This run uses the ASAP7 PDK with modified .lib files. The gates' delay, capacitance and power values were changed, so the results differ from those of the original ASAP7. The other PDK files (.lef, .gds, wire RC) are unchanged.

==> src/rtl/mema_sched_pkg.sv <==
// rtl/mema_sched_pkg.sv - shared types, defaults and lane-mask helper for the memA chunk scheduler
//
// Purpose: FSM state encoding, default parameter values and the pure lane-mask
// function used by every per-module chunk counter.
// Ports: none (package).

package mema_sched_pkg;

    typedef enum logic [2:0] {
        IDLE     = 3'd0,
        LOAD     = 3'd1,
        RUN      = 3'd2,
        ROW_DONE = 3'd3,
        DONE     = 3'd4
    } sched_state_t;

    localparam int DEF_N_ELEM  = 20;
    localparam int DEF_MODULES = 4;
    localparam int DEF_UNITS   = 8;
    localparam int DEF_ADDR_W  = 32;
    localparam int DEF_CNT_W   = 32;

    // Widest chunk the helper can describe; callers take the low `units` bits.
    localparam int MASK_MAX = 64;

    // Lanes of chunk `index` (1-based) that still hold real elements.
    // Bit units-1 is lane 0, so a partial chunk sets its top bits (data packed
    // high, zero padding low). The remainder is kept signed and wide so chunks
    // past the end of the row produce an empty mask instead of wrapping.
    function automatic logic [MASK_MAX-1:0] lane_mask_f(
        input logic [MASK_MAX-1:0] index,
        input int                  n_elem,
        input int                  units
    );
        logic [MASK_MAX-1:0] m;
        longint              rem;
        m   = '0;
        rem = longint'(n_elem) - longint'(index - 64'd1) * longint'(units);
        for (int i = 0; i < MASK_MAX; i++) begin
            if (i < units && longint'(units - 1 - i) < rem) begin
                m[i] = 1'b1;
            end
        end
        return m;
    endfunction

endpackage

==> src/rtl/mema_chunk_counter.sv <==
// rtl/mema_chunk_counter.sv - per-module chunk index, valid, last and lane mask with ready edge detect
//
// Purpose: tracks one consumer module's progress through the chunks of the
// current row. A rising edge on `ready` consumes the outstanding chunk.
// Ports:
//   clk, rst      clock, async active-high reset
//   load          reload counters from `multiples` (index 1)
//   multiples     chunk count for this module, sampled on load
//   ready         consumer ready level
//   run_en        handshakes are accepted only while high
//   chunk_index   1-based current chunk
//   chunk_valid   a chunk is outstanding
//   last_chunk    current chunk is the final one
//   lane_mask     valid lanes of the current chunk, MSB = lane 0

module mema_chunk_counter
    import mema_sched_pkg::*;
#(
    parameter int CNT_W  = DEF_CNT_W,
    parameter int UNITS  = DEF_UNITS,
    parameter int N_ELEM = DEF_N_ELEM
) (
    input  logic             clk,
    input  logic             rst,
    input  logic             load,
    input  logic [CNT_W-1:0] multiples,
    input  logic             ready,
    input  logic             run_en,
    output logic [CNT_W-1:0] chunk_index,
    output logic             chunk_valid,
    output logic             last_chunk,
    output logic [UNITS-1:0] lane_mask
);

    logic [CNT_W-1:0]    mult_r;
    logic                ready_prev;
    logic                accept;
    logic [CNT_W-1:0]    n_idx;
    logic [CNT_W-1:0]    n_mult;
    logic                n_valid;
    logic                n_last;
    logic [UNITS-1:0]    n_mask;
    logic [MASK_MAX-1:0] mask_wide;
    logic                unused_mask_hi;

    // Only a fresh rising edge counts; a held-high ready consumes one chunk.
    assign accept = run_en & chunk_valid & ready & ~ready_prev;

    always_comb begin
        n_idx   = chunk_index;
        n_mult  = mult_r;
        n_valid = chunk_valid;
        n_last  = last_chunk;
        if (load) begin
            n_mult  = multiples;
            n_idx   = {{(CNT_W-1){1'b0}}, 1'b1};
            n_valid = (multiples != '0);
            n_last  = (multiples == {{(CNT_W-1){1'b0}}, 1'b1});
        end else if (accept) begin
            if (chunk_index < mult_r) begin
                n_idx  = chunk_index + 1'b1;
                n_last = ((chunk_index + 1'b1) == mult_r);
            end else begin
                n_valid = 1'b0;
                n_last  = 1'b0;
            end
        end
    end

    // Mask follows the index it will be registered with.
    assign mask_wide      = lane_mask_f(MASK_MAX'(n_idx), N_ELEM, UNITS);
    assign n_mask         = n_valid ? mask_wide[UNITS-1:0] : '0;
    assign unused_mask_hi = ^(mask_wide >> UNITS);

    always_ff @(posedge clk or posedge rst) begin
        if (rst) begin
            mult_r      <= '0;
            ready_prev  <= 1'b0;
            chunk_index <= {{(CNT_W-1){1'b0}}, 1'b1};
            chunk_valid <= 1'b0;
            last_chunk  <= 1'b0;
            lane_mask   <= '0;
        end else begin
            ready_prev  <= ready;
            mult_r      <= n_mult;
            chunk_index <= n_idx;
            chunk_valid <= n_valid;
            last_chunk  <= n_last;
            lane_mask   <= n_mask;
        end
    end

endmodule

==> src/rtl/mema_chunk_scheduler.sv <==
// rtl/mema_chunk_scheduler.sv - row/chunk sequencer for matrix-A reads feeding the row-by-vector modules
//
// Purpose: walks no_of_rows memA rows from base_address; within a row each
// consumer module steps through its own chunks on its ready edges, and the row
// advances once every module has consumed all of its chunks.
// Ports:
//   clk, rst            clock, async active-high reset
//   start               begins a pass (IDLE only)
//   base_address        first row address
//   no_of_rows          number of rows in the pass
//   no_of_multiples     per-module chunk counts, cnt_width each
//   i_am_ready          per-module ready levels
//   memA_read_address   current row address
//   chunk_index         per-module 1-based chunk index
//   chunk_valid         per-module chunk outstanding
//   last_chunk          per-module final-chunk flag
//   lane_mask           per-module valid lanes, MSB = lane 0
//   busy                pass in progress
//   done                one-cycle completion pulse

module mema_chunk_scheduler
    import mema_sched_pkg::*;
#(
    parameter int no_of_elements_on_col_nos   = DEF_N_ELEM,
    parameter int no_of_row_by_vector_modules = DEF_MODULES,
    parameter int no_of_units                 = DEF_UNITS,
    parameter int addr_width                  = DEF_ADDR_W,
    parameter int cnt_width                   = DEF_CNT_W
) (
    input  logic                                              clk,
    input  logic                                              rst,
    input  logic                                              start,
    input  logic [addr_width-1:0]                             base_address,
    input  logic [cnt_width-1:0]                              no_of_rows,
    input  logic [cnt_width*no_of_row_by_vector_modules-1:0]  no_of_multiples,
    input  logic [no_of_row_by_vector_modules-1:0]            i_am_ready,
    output logic [addr_width-1:0]                             memA_read_address,
    output logic [cnt_width*no_of_row_by_vector_modules-1:0]  chunk_index,
    output logic [no_of_row_by_vector_modules-1:0]            chunk_valid,
    output logic [no_of_row_by_vector_modules-1:0]            last_chunk,
    output logic [no_of_units*no_of_row_by_vector_modules-1:0] lane_mask,
    output logic                                              busy,
    output logic                                              done
);

    localparam int M  = no_of_row_by_vector_modules;
    localparam int U  = no_of_units;
    localparam int CW = cnt_width;

    sched_state_t       state;
    sched_state_t       state_nxt;
    logic [addr_width-1:0] base_q;
    logic [CW-1:0]      rows_q;
    logic [CW-1:0]      rows_left;
    logic [CW*M-1:0]    mult_q;
    logic [CW*M-1:0]    load_mult;
    logic               load_cnt;
    logic               run_en;
    logic               all_idle;

    assign all_idle = ~|chunk_valid;

    // State register
    always_ff @(posedge clk or posedge rst) begin
        if (rst) begin
            state <= IDLE;
        end else begin
            state <= state_nxt;
        end
    end

    // Next-state logic
    always_comb begin
        state_nxt = state;
        unique case (state)
            IDLE:     if (start) state_nxt = LOAD;
            LOAD:     state_nxt = (rows_q == '0) ? DONE : RUN;
            RUN:      if (all_idle) state_nxt = ROW_DONE;
            ROW_DONE: state_nxt = (rows_left == {{(CW-1){1'b0}}, 1'b1}) ? DONE : RUN;
            DONE:     state_nxt = IDLE;
            default:  state_nxt = IDLE;
        endcase
    end

    // Output / control decode
    always_comb begin
        busy     = (state != IDLE);
        done     = (state == DONE);
        run_en   = (state == RUN);
        load_cnt = 1'b0;
        if (state == LOAD && rows_q != '0) begin
            load_cnt = 1'b1;
        end
        if (state == ROW_DONE && rows_left != {{(CW-1){1'b0}}, 1'b1}) begin
            load_cnt = 1'b1;
        end
    end

    // First row uses the counts captured with start; later rows pick up the
    // live input so software may retune counts between rows.
    assign load_mult = (state == LOAD) ? mult_q : no_of_multiples;

    always_ff @(posedge clk or posedge rst) begin
        if (rst) begin
            base_q            <= '0;
            rows_q            <= '0;
            mult_q            <= '0;
            rows_left         <= '0;
            memA_read_address <= '0;
        end else begin
            unique case (state)
                IDLE: begin
                    if (start) begin
                        base_q <= base_address;
                        rows_q <= no_of_rows;
                        mult_q <= no_of_multiples;
                    end
                end
                LOAD: begin
                    memA_read_address <= base_q;
                    rows_left         <= rows_q;
                end
                ROW_DONE: begin
                    rows_left <= rows_left - 1'b1;
                    if (rows_left != {{(CW-1){1'b0}}, 1'b1}) begin
                        memA_read_address <= memA_read_address + 1'b1;
                    end
                end
                default: ;
            endcase
        end
    end

    for (genvar m = 0; m < M; m++) begin : g_cnt
        mema_chunk_counter #(
            .CNT_W  (CW),
            .UNITS  (U),
            .N_ELEM (no_of_elements_on_col_nos)
        ) u_cnt (
            .clk         (clk),
            .rst         (rst),
            .load        (load_cnt),
            .multiples   (load_mult[(m+1)*CW-1 -: CW]),
            .ready       (i_am_ready[m]),
            .run_en      (run_en),
            .chunk_index (chunk_index[(m+1)*CW-1 -: CW]),
            .chunk_valid (chunk_valid[m]),
            .last_chunk  (last_chunk[m]),
            .lane_mask   (lane_mask[(m+1)*U-1 -: U])
        );
    end

endmodule

==> config.mk <==
export PLATFORM = asap7
export DESIGN_NAME = mema_chunk_scheduler
export DESIGN_NICKNAME = d
export VERILOG_FILES = /design/src/rtl/mema_sched_pkg.sv /design/src/rtl/mema_chunk_counter.sv /design/src/rtl/mema_chunk_scheduler.sv
export SDC_FILE = /design/constraint.sdc
export NUM_CORES = 2
export LEC_CHECK = 0
export BUFFER_PORTS_ARGS = -buffer_cell BUFx2_ASAP7_75t_R
export CAP_MARGIN = 10
export CORE_MARGIN = 1.5
export CORE_UTILIZATION = 45
export CORNER = TC
export CTS_BUF_LIST = BUFx8_ASAP7_75t_R
export DETAILED_ROUTE_END_ITERATION = 10
export GPL_TIMING_DRIVEN = 1
export PLACE_DENSITY_LB_ADDON = 0.05
export SLEW_MARGIN = 20
export SYNTH_ARGS = -nofsm -noshare
export SYNTH_HDL_FRONTEND = slang
export SYNTH_SLANG_ARGS = --single-unit
export TC_NLDM_LIB_FILES = /design/modified/asap7sc7p5t_AO_RVT_TT_nldm_211120.lib /design/modified/asap7sc7p5t_INVBUF_RVT_TT_nldm_220122.lib /design/modified/asap7sc7p5t_OA_RVT_TT_nldm_211120.lib /design/modified/asap7sc7p5t_SIMPLE_RVT_TT_nldm_211120.lib /design/modified/asap7sc7p5t_SEQ_RVT_TT_nldm_220123.lib
==> constraint.sdc <==
# times in ps, capacitances in fF
create_clock -name clk -period 5860 [get_ports clk]
set_input_delay 293 -clock clk [delete_from_list [all_inputs] [get_ports clk]]
set_output_delay 293 -clock clk [all_outputs]
set_load 5 [all_outputs]
==> asap7_excerpts/config.mk <==
# Excerpt of asap7/config.mk
# The design's config.mk overrides what is set with ?=.
export DONT_USE_CELLS          = *x1p*_ASAP7* *xp*_ASAP7*
export DONT_USE_CELLS          += SDF* ICG*
export IO_PLACER_H             ?= M4
export IO_PLACER_V             ?= M5
export MIN_ROUTING_LAYER       ?= M2
export MIN_CLK_ROUTING_LAYER   ?= M4
export MAX_ROUTING_LAYER       ?= M7
==> asap7_excerpts/tech.lef <==
# Excerpt of asap7/lef/asap7_tech_1x_201209.lef
LAYER M1
  TYPE ROUTING ;
  DIRECTION VERTICAL ;
  PITCH 0.036 ;
  WIDTH 0.018 ;
END M1
LAYER M2
  TYPE ROUTING ;
  DIRECTION HORIZONTAL ;
  WIDTH 0.018 ;
  PITCH 0.045 0.036 ;
END M2
LAYER M3
  TYPE ROUTING ;
  DIRECTION VERTICAL ;
  PITCH 0.036 ;
  WIDTH 0.018 ;
END M3
LAYER M4
  TYPE ROUTING ;
  DIRECTION HORIZONTAL ;
  PITCH 0.048 ;
  WIDTH 0.024 ;
END M4
LAYER M5
  TYPE ROUTING ;
  DIRECTION VERTICAL ;
  PITCH 0.048 ;
  WIDTH 0.024 ;
END M5
LAYER M6
  TYPE ROUTING ;
  DIRECTION HORIZONTAL ;
  PITCH 0.064 ;
  WIDTH 0.032 ;
END M6
LAYER M7
  TYPE ROUTING ;
  DIRECTION VERTICAL ;
  PITCH 0.064 ;
  WIDTH 0.032 ;
  TYPE ROUTING ;
  DIRECTION VERTICAL ;
END M7
# Excerpt of asap7/lef/asap7sc7p5t_28_R_1x_220121a.lef
SITE asap7sc7p5t
  CLASS CORE ;
  SIZE 0.054 BY 0.270 ;
END asap7sc7p5t
==> asap7_excerpts/setRC.tcl <==
# Excerpt of asap7/setRC.tcl
# kohm/um and fF/um, for estimates until the routed wires are extracted.
set_layer_rc -layer M2 -resistance 4.62311E-02 -capacitance 1.84542E-01
set_layer_rc -layer M3 -resistance 3.63251E-02 -capacitance 1.53955E-01
set_layer_rc -layer M4 -resistance 2.03083E-02 -capacitance 1.89434E-01
set_layer_rc -layer M5 -resistance 1.93005E-02 -capacitance 1.71593E-01
set_layer_rc -layer M6 -resistance 1.18619E-02 -capacitance 1.76146E-01
set_layer_rc -layer M7 -resistance 1.25311E-02 -capacitance 1.47030E-01
set_wire_rc -signal -resistance 3.23151E-02 -capacitance 1.73323E-01
set_wire_rc -clock -resistance 5.13971E-02 -capacitance 1.44549E-01
==> asap7_excerpts/modified/cells.lib <==
/* modified .lib: these are not the original PDK's values */
/* An excerpt, not the whole library; the values are the modified ones that the flow read. It holds,
   for a selection of cell families, the type with the most total area after synthesis. It also
   covers part of the worst setup path after layout. Delay tables are given for some arcs of that
   path, cut to the rows and columns near its slews and loads. Where several tables fit an arc's
   edges, the slowest sets its delay; tables that set no delay on this path are left out. Further
   tables are examples, with their first few index points only. All files have the units and
   conditions of the first. Other cells, attributes and tables are omitted. */
/* /design/modified/asap7sc7p5t_AO_RVT_TT_nldm_211120.lib (modified) */
library (asap7sc7p5t_AO_RVT_TT_nldm_211120) {
  delay_model : table_lookup;
  capacitive_load_unit (1,ff);
  leakage_power_unit : "1pW";
  time_unit : "1ps";
  voltage_unit : "1V";
  nom_voltage : 0.7;
  lu_table_template (delay_template_7x7_x1) {
    variable_1 : input_net_transition;
    variable_2 : total_output_net_capacitance;
  }
  cell (AO211x2_ASAP7_75t_R) {
    area : 0.23328;
    pin (Y) {
      direction : output;
      function : "(A1 * A2) + (B) + (C)";
      timing () {
        related_pin : "B";
        timing_sense : positive_unate;
        timing_type : combinational;
        when : "(A1 * !A2 * !C)";
        cell_rise (delay_template_7x7_x1) {
          index_1 ("80, 160, 320");
          index_2 ("1.44, 2.88");
          values ( \
            "65.7281, 71.4906", \
            "86.1774, 92.491", \
            "115.433, 122.653" \
          );
        }
      }
    }
    pin (A1) {
      direction : input;
      capacitance : 1.11272;
    }
    pin (A2) {
      direction : input;
      capacitance : 1.04844;
    }
    pin (B) {
      direction : input;
      capacitance : 1.00876;
    }
    pin (C) {
      direction : input;
      capacitance : 1.05764;
    }
  }
  cell (AO21x1_ASAP7_75t_R) {
    area : 0.08748;
    leakage_power () {
      value : 66.7332;
    }
    pin (Y) {
      direction : output;
      function : "(A1 * A2) + (B)";
    }
    pin (A1) {
      direction : input;
      capacitance : 0.683911;
    }
    pin (A2) {
      direction : input;
      capacitance : 0.701125;
    }
    pin (B) {
      direction : input;
      capacitance : 0.702007;
    }
  }
}
/* /design/modified/asap7sc7p5t_INVBUF_RVT_TT_nldm_220122.lib (modified) */
library (asap7sc7p5t_INVBUF_RVT_TT_nldm_211120) {
  lu_table_template (delay_template_7x7_x1) {
    variable_1 : input_net_transition;
    variable_2 : total_output_net_capacitance;
  }
  cell (BUFx2_ASAP7_75t_R) {
    area : 0.0729;
    leakage_power () {
      value : 75.0343;
    }
    pin (Y) {
      direction : output;
      function : "A";
    }
    pin (A) {
      direction : input;
      capacitance : 0.705248;
    }
  }
  cell (BUFx3_ASAP7_75t_R) {
    area : 0.08748;
    pin (Y) {
      direction : output;
      function : "A";
      timing () {
        related_pin : "A";
        timing_sense : positive_unate;
        timing_type : combinational;
        cell_rise (delay_template_7x7_x1) {
          index_1 ("40, 80");
          index_2 ("23.04, 46.08");
          values ( \
            "100.597, 155.615", \
            "113.744, 168.888" \
          );
        }
      }
    }
    pin (A) {
      direction : input;
      capacitance : 0.831059;
    }
  }
  cell (INVx1_ASAP7_75t_R) {
    area : 0.04374;
    leakage_power () {
      value : 23.533;
    }
    pin (Y) {
      direction : output;
      function : "!A";
    }
    pin (A) {
      direction : input;
      capacitance : 0.650924;
    }
  }
  cell (INVx2_ASAP7_75t_R) {
    area : 0.05832;
    pin (Y) {
      direction : output;
      function : "!A";
      timing () {
        related_pin : "A";
        timing_sense : negative_unate;
        timing_type : combinational;
        cell_fall (delay_template_7x7_x1) {
          index_1 ("80, 160, 320");
          index_2 ("11.52, 23.04, 46.08");
          values ( \
            "88.863, 129.015, 199.416", \
            "119.296, 174.249, 255.138", \
            "160.636, 235.841, 346.723" \
          );
        }
      }
    }
    pin (A) {
      direction : input;
      capacitance : 1.25245;
    }
  }
}
/* /design/modified/asap7sc7p5t_OA_RVT_TT_nldm_211120.lib (modified) */
library (asap7sc7p5t_OA_RVT_TT_nldm_211120) {
  lu_table_template (delay_template_7x7_x1) {
    variable_1 : input_net_transition;
    variable_2 : total_output_net_capacitance;
  }
  cell (OA21x2_ASAP7_75t_R) {
    area : 0.10206;
    leakage_power () {
      value : 99.5803;
    }
    pin (Y) {
      direction : output;
      function : "(A1 * B) + (A2 * B)";
    }
    pin (A1) {
      direction : input;
      capacitance : 0.521403;
    }
    pin (A2) {
      direction : input;
      capacitance : 0.549798;
    }
    pin (B) {
      direction : input;
      capacitance : 0.538295;
    }
  }
  cell (OA31x2_ASAP7_75t_R) {
    area : 0.2187;
    pin (Y) {
      direction : output;
      function : "(A1 * B1) + (A2 * B1) + (A3 * B1)";
      timing () {
        related_pin : "B1";
        timing_sense : positive_unate;
        timing_type : combinational;
        when : "(A1 * !A2 * !A3)";
        cell_rise (delay_template_7x7_x1) {
          index_1 ("10, 20");
          index_2 ("1.44, 2.88");
          values ( \
            "35.1245, 39.948", \
            "37.9666, 42.7926" \
          );
        }
      }
    }
    pin (A1) {
      direction : input;
      capacitance : 0.828851;
    }
    pin (A2) {
      direction : input;
      capacitance : 0.833138;
    }
    pin (A3) {
      direction : input;
      capacitance : 0.999822;
    }
    pin (B1) {
      direction : input;
      capacitance : 0.471692;
    }
  }
}
/* /design/modified/asap7sc7p5t_SIMPLE_RVT_TT_nldm_211120.lib (modified) */
library (asap7sc7p5t_SIMPLE_RVT_TT_nldm_211120) {
  lu_table_template (delay_template_7x7_x1) {
    variable_1 : input_net_transition;
    variable_2 : total_output_net_capacitance;
  }
  power_lut_template (power_template_7x7_x1) {
    variable_1 : input_transition_time;
    variable_2 : total_output_net_capacitance;
  }
  cell (AND2x2_ASAP7_75t_R) {
    area : 0.08748;
    leakage_power () {
      value : 56.9187;
    }
    pin (Y) {
      direction : output;
      function : "(A * B)";
    }
    pin (A) {
      direction : input;
      capacitance : 0.546158;
    }
    pin (B) {
      direction : input;
      capacitance : 0.594744;
    }
  }
  cell (AND4x2_ASAP7_75t_R) {
    area : 0.11664;
    pin (Y) {
      direction : output;
      function : "(A * B * C * D)";
      timing () {
        related_pin : "D";
        timing_sense : positive_unate;
        timing_type : combinational;
        cell_rise (delay_template_7x7_x1) {
          index_1 ("10, 20, 40, 80");
          index_2 ("2.88, 5.76, 11.52, 23.04");
          values ( \
            "56.8913, 67.3939, 85.2825, 117.776", \
            "59.0693, 69.5771, 87.4208, 119.942", \
            "62.8346, 73.3366, 91.1745, 123.695", \
            "68.9188, 79.6293, 97.7424, 130.367" \
          );
        }
      }
    }
    pin (A) {
      direction : input;
      capacitance : 0.671335;
    }
    pin (B) {
      direction : input;
      capacitance : 0.622805;
    }
    pin (C) {
      direction : input;
      capacitance : 0.620012;
    }
    pin (D) {
      direction : input;
      capacitance : 0.639372;
    }
  }
  cell (MAJx2_ASAP7_75t_R) {
    area : 0.13122;
    leakage_power () {
      value : 78.6564;
    }
    pin (Y) {
      direction : output;
      function : "(A * B) + (A * C) + (B * C)";
      timing () {
        related_pin : "A";
        timing_sense : positive_unate;
        timing_type : combinational;
        cell_rise (delay_template_7x7_x1) {
          index_1 ("5, 10");
          index_2 ("1.44, 2.88");
          values ( \
            "30.093, 35.4329", \
            "32.1414, 37.4707" \
          );
        }
      }
    }
    pin (A) {
      direction : input;
      capacitance : 0.711165;
    }
    pin (B) {
      direction : input;
      capacitance : 1.34197;
    }
    pin (C) {
      direction : input;
      capacitance : 1.14122;
    }
  }
  cell (NAND2x1_ASAP7_75t_R) {
    area : 0.08748;
    leakage_power () {
      value : 31.9324;
    }
    pin (Y) {
      direction : output;
      function : "(!A) + (!B)";
      timing () {
        related_pin : "A";
        timing_sense : negative_unate;
        timing_type : combinational;
        cell_rise (delay_template_7x7_x1) {
          index_1 ("5, 10, 20");
          index_2 ("0.72, 1.44, 2.88");
          values ( \
            "17.5373, 22.5468, 32.3175", \
            "20.4363, 25.6103, 35.3484", \
            "26.6187, 31.6951, 41.5539" \
          );
        }
      }
      internal_power () {
        related_pin : "B";
        rise_power (power_template_7x7_x1) {
          index_1 ("5, 10");
          index_2 ("0.72, 1.44");
          values ( \
            "0.135726, 0.141126", \
            "0.130387, 0.134617" \
          );
        }
      }
    }
    pin (A) {
      direction : input;
      capacitance : 1.12881;
    }
    pin (B) {
      direction : input;
      capacitance : 1.12898;
    }
  }
  cell (NOR2x1_ASAP7_75t_R) {
    area : 0.08748;
    leakage_power () {
      value : 50.8789;
    }
    pin (Y) {
      direction : output;
      function : "(!A * !B)";
      timing () {
        related_pin : "A";
        timing_sense : negative_unate;
        timing_type : combinational;
        cell_rise (delay_template_7x7_x1) {
          index_1 ("5, 10");
          index_2 ("0.72, 1.44, 2.88");
          values ( \
            "11.7751, 15.3347, 22.3472", \
            "13.6828, 17.2705, 24.3194" \
          );
        }
      }
    }
    pin (A) {
      direction : input;
      capacitance : 1.2517;
    }
    pin (B) {
      direction : input;
      capacitance : 1.27147;
    }
  }
  cell (OR3x1_ASAP7_75t_R) {
    area : 0.08748;
    leakage_power () {
      value : 66.187;
    }
    pin (Y) {
      direction : output;
      function : "(A) + (B) + (C)";
      timing () {
        related_pin : "C";
        timing_sense : positive_unate;
        timing_type : combinational;
        cell_fall (delay_template_7x7_x1) {
          index_1 ("160, 320");
          index_2 ("0.72, 1.44");
          values ( \
            "55.6186, 60.3082", \
            "69.7716, 74.9736" \
          );
        }
      }
    }
    pin (A) {
      direction : input;
      capacitance : 0.727556;
    }
    pin (B) {
      direction : input;
      capacitance : 0.680266;
    }
    pin (C) {
      direction : input;
      capacitance : 0.680618;
    }
  }
  cell (TIEHIx1_ASAP7_75t_R) {
    area : 0.04374;
    leakage_power () {
      value : 0.640088;
    }
    pin (H) {
      direction : output;
      function : "1";
    }
  }
  cell (XNOR2x1_ASAP7_75t_R) {
    area : 0.17496;
    pin (Y) {
      direction : output;
      function : "(A * B) + (!A * !B)";
      timing () {
        related_pin : "B";
        timing_sense : positive_unate;
        timing_type : combinational;
        when : "A";
        cell_rise (delay_template_7x7_x1) {
          index_1 ("40, 80");
          index_2 ("1.44, 2.88, 5.76");
          values ( \
            "49.6152, 55.9665, 66.9761", \
            "59.6231, 66.0706, 77.2511" \
          );
        }
      }
    }
    pin (A) {
      direction : input;
      capacitance : 2.00582;
    }
    pin (B) {
      direction : input;
      capacitance : 2.00158;
    }
  }
  cell (XNOR2x2_ASAP7_75t_R) {
    area : 0.16038;
    leakage_power () {
      value : 85.1533;
    }
    pin (Y) {
      direction : output;
      function : "(A * B) + (!A * !B)";
      internal_power () {
        related_pin : "B";
        when : "!A";
        rise_power (power_template_7x7_x1) {
          index_1 ("5, 10, 20");
          index_2 ("1.44, 2.88, 5.76");
          values ( \
            "0.46031, 0.467677, 0.474917", \
            "0.456588, 0.46365, 0.470625", \
            "0.451108, 0.45817, 0.465542" \
          );
        }
      }
    }
    pin (A) {
      direction : input;
      capacitance : 1.2839;
    }
    pin (B) {
      direction : input;
      capacitance : 1.24126;
    }
  }
}
/* /design/modified/asap7sc7p5t_SEQ_RVT_TT_nldm_220123.lib (modified) */
library (asap7sc7p5t_SEQ_RVT_TT_nldm_220123) {
  lu_table_template (delay_template_7x7) {
    variable_1 : input_net_transition;
    variable_2 : total_output_net_capacitance;
  }
  power_lut_template (passive_power_template_7x1) {
    variable_1 : input_transition_time;
  }
  cell (DFFASRHQNx1_ASAP7_75t_R) {
    area : 0.37908;
    leakage_power () {
      value : 158.705;
    }
    pin (QN) {
      direction : output;
      function : "IQN";
      timing () {
        related_pin : "CLK";
        timing_sense : non_unate;
        timing_type : rising_edge;
        cell_rise (delay_template_7x7) {
          index_1 ("20, 40, 80");
          index_2 ("1.44, 2.88, 5.76");
          values ( \
            "114.517, 130.375, 156.606", \
            "124.865, 140.742, 166.982", \
            "139.563, 155.441, 181.68" \
          );
        }
      }
    }
    pin (CLK) {
      direction : input;
      capacitance : 0.499931;
      internal_power () {
        when : "(!D * !RESETN * !SETN * !QN)";
        rise_power (passive_power_template_7x1) {
          index_1 ("5, 10");
          values ( \
            "0.19759, 0.19544" \
          );
        }
      }
    }
    pin (D) {
      direction : input;
      capacitance : 0.606613;
    }
    pin (RESETN) {
      direction : input;
      capacitance : 0.798973;
    }
    pin (SETN) {
      direction : input;
      capacitance : 1.16581;
    }
    ff (IQN,IQNN) {
      clear : "!SETN";
      clocked_on : "CLK";
      next_state : "!D";
      preset : "!RESETN";
    }
  }
}
Results with the modified .lib:
---- The excerpt's cells in the synthesized netlist ----
instances and area
  cell type         number  total area (µm²)
  DFFASRHQNx1       535     202.808
  XNOR2x2           227     36.406
  NAND2x1           414     36.217
  OA21x2            299     30.516
  AO21x1            319     27.906
  INVx1             417     18.240
  BUFx2             236     17.204
  OR3x1             162     14.172
  AND2x2            132     11.547
  NOR2x1            101     8.835
  OA31x2            28      6.124
  MAJx2             27      3.543
  BUFx3             23      2.012
  INVx2             28      1.633
  AO211x2           2       0.467
  AND4x2            3       0.350
  XNOR2x1           1       0.175
  TIEHIx1           1       0.044
  other types (31)  967     113.593
  all cells         3922    531.791

---- Cell delays on the worst setup path of the routed design ----
With extracted wires. A load is pins plus wire; the timer also models wire resistance, so a delay can differ from the table's value at that load.
launch
  path type ............................... register to register
  clock arrival at the launching flip-flop .. 202.8 ps
arcs
  cell type    pins       edge in and out  wire delay to the input (ps)  input transition (ps)  fanout  output load (fF)  cell delay (ps)
  DFFASRHQNx1  CLK -> QN  rise -> rise     0.0                           32.9                   1       1.71              124.1
  BUFx6f       A -> Y     rise -> rise     0.2                           53.7                   60      57.82             101.3
  INVx2        A -> Y     rise -> fall     30.2                          202.1                  19      17.29             157.4
  OR3x1        C -> Y     fall -> fall     0.9                           209.1                  2       1.42              64.7
  BUFx3        A -> Y     fall -> fall     0.1                           23.4                   24      25.10             89.2
  OAI21x1      A1 -> Y    fall -> rise     1.2                           118.0                  2       2.49              52.0
  BUFx3        A -> Y     rise -> rise     0.1                           61.4                   44      34.06             119.5
  BUFx6f       A -> Y     rise -> rise     11.4                          211.9                  55      49.95             127.9
  AO211x2      B -> Y     rise -> rise     24.2                          175.5                  3       2.33              92.9
  AND4x2       D -> Y     rise -> rise     0.1                           29.9                   5       6.98              74.7
  XNOR2x1      B -> Y     rise -> rise     1.2                           59.5                   2       2.40              58.7
  AND4x2       D -> Y     rise -> rise     0.3                           69.9                   4       4.44              72.7
  AND3x4       A -> Y     rise -> rise     0.9                           44.8                   2       2.07              47.8
  AND4x1       C -> Y     rise -> rise     0.2                           18.0                   2       1.97              52.5
  OA211x2      A1 -> Y    rise -> rise     0.1                           35.5                   2       1.30              41.4
  OA31x2       B1 -> Y    rise -> rise     0.1                           17.0                   1       0.65              34.5
end of the path
  arrival ................................. 1585.1 ps
  data required time ...................... 6026.1 ps
  slack ................................... 4441.0 ps

Results with the modified .lib:
==> metrics <==
Worst Setup Slack, final=4441 ps; Final min period=1419 ps; largest net degree at the start of global routing=78; I/O pin total=401; Reg power frac=0.320; post-synthesis sequential area ratio=0.381; vias in the first global route=34400; Reg clk slew, reported paths=36 ps; logic gate share of total power=0.513; post-CTS setup repair buffer count=0; share of post-route cells with drive strength above 1=0.345; Final setup violation count=0; DP Wirelength=10900 um; WP data required=6026 ps; H-tree levels=2; final hold violations=0; R2R setup slack=4441 ps; final WL=14400 um; Internal Pwr Total=272 uW; compound-gate portion of the synthesized area=0.232; synth top area cells=DFFASRHQNx1, XNOR2x2, NAND2x1, OA21x2, AO21x1; top cell type's share of synthesized area=0.381; Net Switching=264 uW; Cell Area, Synth=532 um2; number of CTS-inserted buffers=58; most frequent cells in the layout=DFFASRHQNx1, TIEHIx1, INVx1, NAND2x1, BUFx2; # hold bufs at CTS=0; Hold Path Sink=g_cnt[1].u_cnt.ready_prev; Layout area overhead=12.4%; WL/cell=2.84 um; Min Hold Slack=82.1 ps; xor-xnor portion of the synthesized cell area=0.0782; Layout Cells excl Fill=5075; grt ovf=0; Leak=231 nW; worst hold-check path type=in -> reg; Final Skew=16.4 ps; Via Count=40600; highest clock rate=0.705 GHz; Slew headroom=0.230; Top FF cell, synth=DFFASRHQNx1; placed cells=4950; max-slew violation count=0; Ys Warns=1; CTS tree=built; Clock Latency Late Sink=205 ps; RSZ-0062 raised after global routing=no; Longest Clk Path Bufs=3; CP endpoint kind=flip-flop; Peak supply drop=314 uV; post-cts resize count=0; reg-to-reg startpoint=state[1]; count of state elements after synthesis=535; Clock Sinks=535; utilization after layout=0.512; CTS root buffer=BUFx8; Post-Syn Instances=3922; largest area contributor in the netlist=DFFASRHQNx1; total power=537 uW; worst reg2reg path depth=15; count of input and output buffers=400; Setup TNS=0 ps; post-place instance area=578 um2; GR Util All Layers=0.119; Vias/cell=7.99; ANT nets after route=0; Max-cap violations=0; Final Net Count=4909; Adder-Cell Fraction of Synth Area=0.00666; synth unique cells=49; row cnt=126; DR iter-0 viols=903; WS Path Type=reg -> reg; global-route wire length before repair=21000 um; clock share of power=0.167; Switching Fraction=0.492; main combinational cell family by area after synthesis=compound AO/OA/AOI/OAI gates; Initial Util=0.455; die area=1400 um2; post-route clock period utilization=0.242; core area=1170 um2; final instance area=598 um2; simple-gate portion of the synthesized area=0.225; Worst R2R End=g_cnt[0].u_cnt.lane_mask[3]; ant diodes=0; RD Place Congestion=0.595; post-synthesis async set-or-reset flop share=1.00; Worst Path Arrival=1585 ps; die width=37.4 um; Slew @ Worst Pin=246 ps; pwr dens=898 nW/um2; status=finished, final reports clean; launching element type of the critical path=flip-flop; pre-CTS WS=4447 ps; hold depth=1; critical path peak fanout=60; Syn Area/Cell=0.136 um2; hold wc startpoint=i_am_ready[1]; drc violations=0; die height=37.4 um; Detailed Routing Iterations Pass 1=4
## power by group through the flow
stage	Clock [mW]	Combinational [mW]	Sequential [mW]
CTS	0.0910	0.274	0.171
global placement	0	0.272	0.174
floorplan	0	0.243	0.168
global route	0.0949	0.290	0.175
detailed placement	0	0.274	0.174
finish	0.0896	0.276	0.172
## synthesized netlist by cell type, types with 2 or more instances
cell and number:
DFFASRHQNx1 535, INVx1 417, NAND2x1 414, AO21x1 319, OA21x2 299, BUFx2 236, XNOR2x2 227, OA211x2 205
OR3x1 162, AND2x2 132, AND3x1 131, NOR2x1 101, AND4x1 95, OR4x1 67, OR2x2 58, OAI21x1 50
AND5x1 49, AO22x1 40, OR5x1 40, AOI21x1 33, XOR2x2 30, INVx2 28, OA31x2 28, MAJx2 27
AO32x1 23, AOI22x1 23, BUFx3 23, AO221x1 21, NOR3x1 17, AO31x2 16, AOI211x1 15, OA222x2 8
OAI22x1 8, BUFx6f 7, AND3x4 5, NAND3x1 5, AOI221x1 4, OA22x2 4, AND4x2 3, BUFx4f 3
OR3x2 3, AO211x2 2, AO21x2 2, NAND2x2 2
## worst max-delay path by stage
stage | from | to | slack, ps | cells after the start
after floorplan | rst | g_cnt[0].u_cnt.chunk_index[0] | 574 | 1
after global placement | state[1] | g_cnt[3].u_cnt.lane_mask[3] | 4461 | 15
after detailed placement | state[1] | g_cnt[3].u_cnt.lane_mask[3] | 4447 | 15
after CTS | state[1] | g_cnt[3].u_cnt.lane_mask[3] | 4429 | 15
after global routing | state[1] | g_cnt[0].u_cnt.lane_mask[3] | 4393 | 15
final | state[1] | g_cnt[0].u_cnt.lane_mask[3] | 4441 | 15
## critical path, cell delays in order (launching register included)
cell and delay, ps:
DFFASRHQNx1 124, BUFx6f 101, INVx2 157, OR3x1 65, BUFx3 89, OAI21x1 52, BUFx3 119, BUFx6f 128
AO211x2 93, AND4x2 75, XNOR2x1 59, AND4x2 73, AND3x4 48, AND4x1 52, OA211x2 41, OA31x2 34
## layout make-up
| cell class | count | area (um2) |
|---|---|---|
| Clock buffer | 76 | 13.3 |
| Clock inverter | 33 | 2.49 |
| Fill cell | 6492 | 571 |
| Inverter | 447 | 20.1 |
| Multi-Input combinational cell | 2670 | 288 |
| Sequential cell | 535 | 203 |
| Tap cell | 316 | 9.21 |
| Tie cell | 535 | 23.4 |
| Timing Repair Buffer | 463 | 38.1 |
## layer usage
| metal | part of all wire | vias to the layer above | track usage | wire [um] |
|---|---|---|---|---|
| M1 | - | 14600 | - | - |
| M2 | 0.41 | 23200 | 0.303 | 5900 |
| M3 | 0.45 | 2385 | 0.220 | 6470 |
| M4 | 0.10 | 345 | 0.0333 | 1470 |
| M5 | 0.040 | 2 | 0.0305 | 575 |
| M6 | 0 | 0 | 0 | 0 |
| M7 | 0 | - | 0 | 0 |
## registers in the layout, summed over array words and instances, names as in the netlist
name                     cells
base_q                      32
g_cnt.u_cnt.chunk_index    128
g_cnt.u_cnt.chunk_valid      4
g_cnt.u_cnt.lane_mask        8
g_cnt.u_cnt.last_chunk       4
g_cnt.u_cnt.mult_r         128
g_cnt.u_cnt.ready_prev       4
memA_read_address           32
mult_q                     128
rows_left                   32
rows_q                      32
state                        3
## cell families (layout without fill, tap and decap cells)
family,Yosys count,count (layout)
AOI/OAI and AO/OA,1100,1100
xor gates and xnor gates,259,259
adders and majority gates,27,27
buffers and inverters,716,1019
DFF,535,535
other,1,535
and+or+nand+nor,1284,1284
Note: power is estimated with default switching activity, not from simulation.
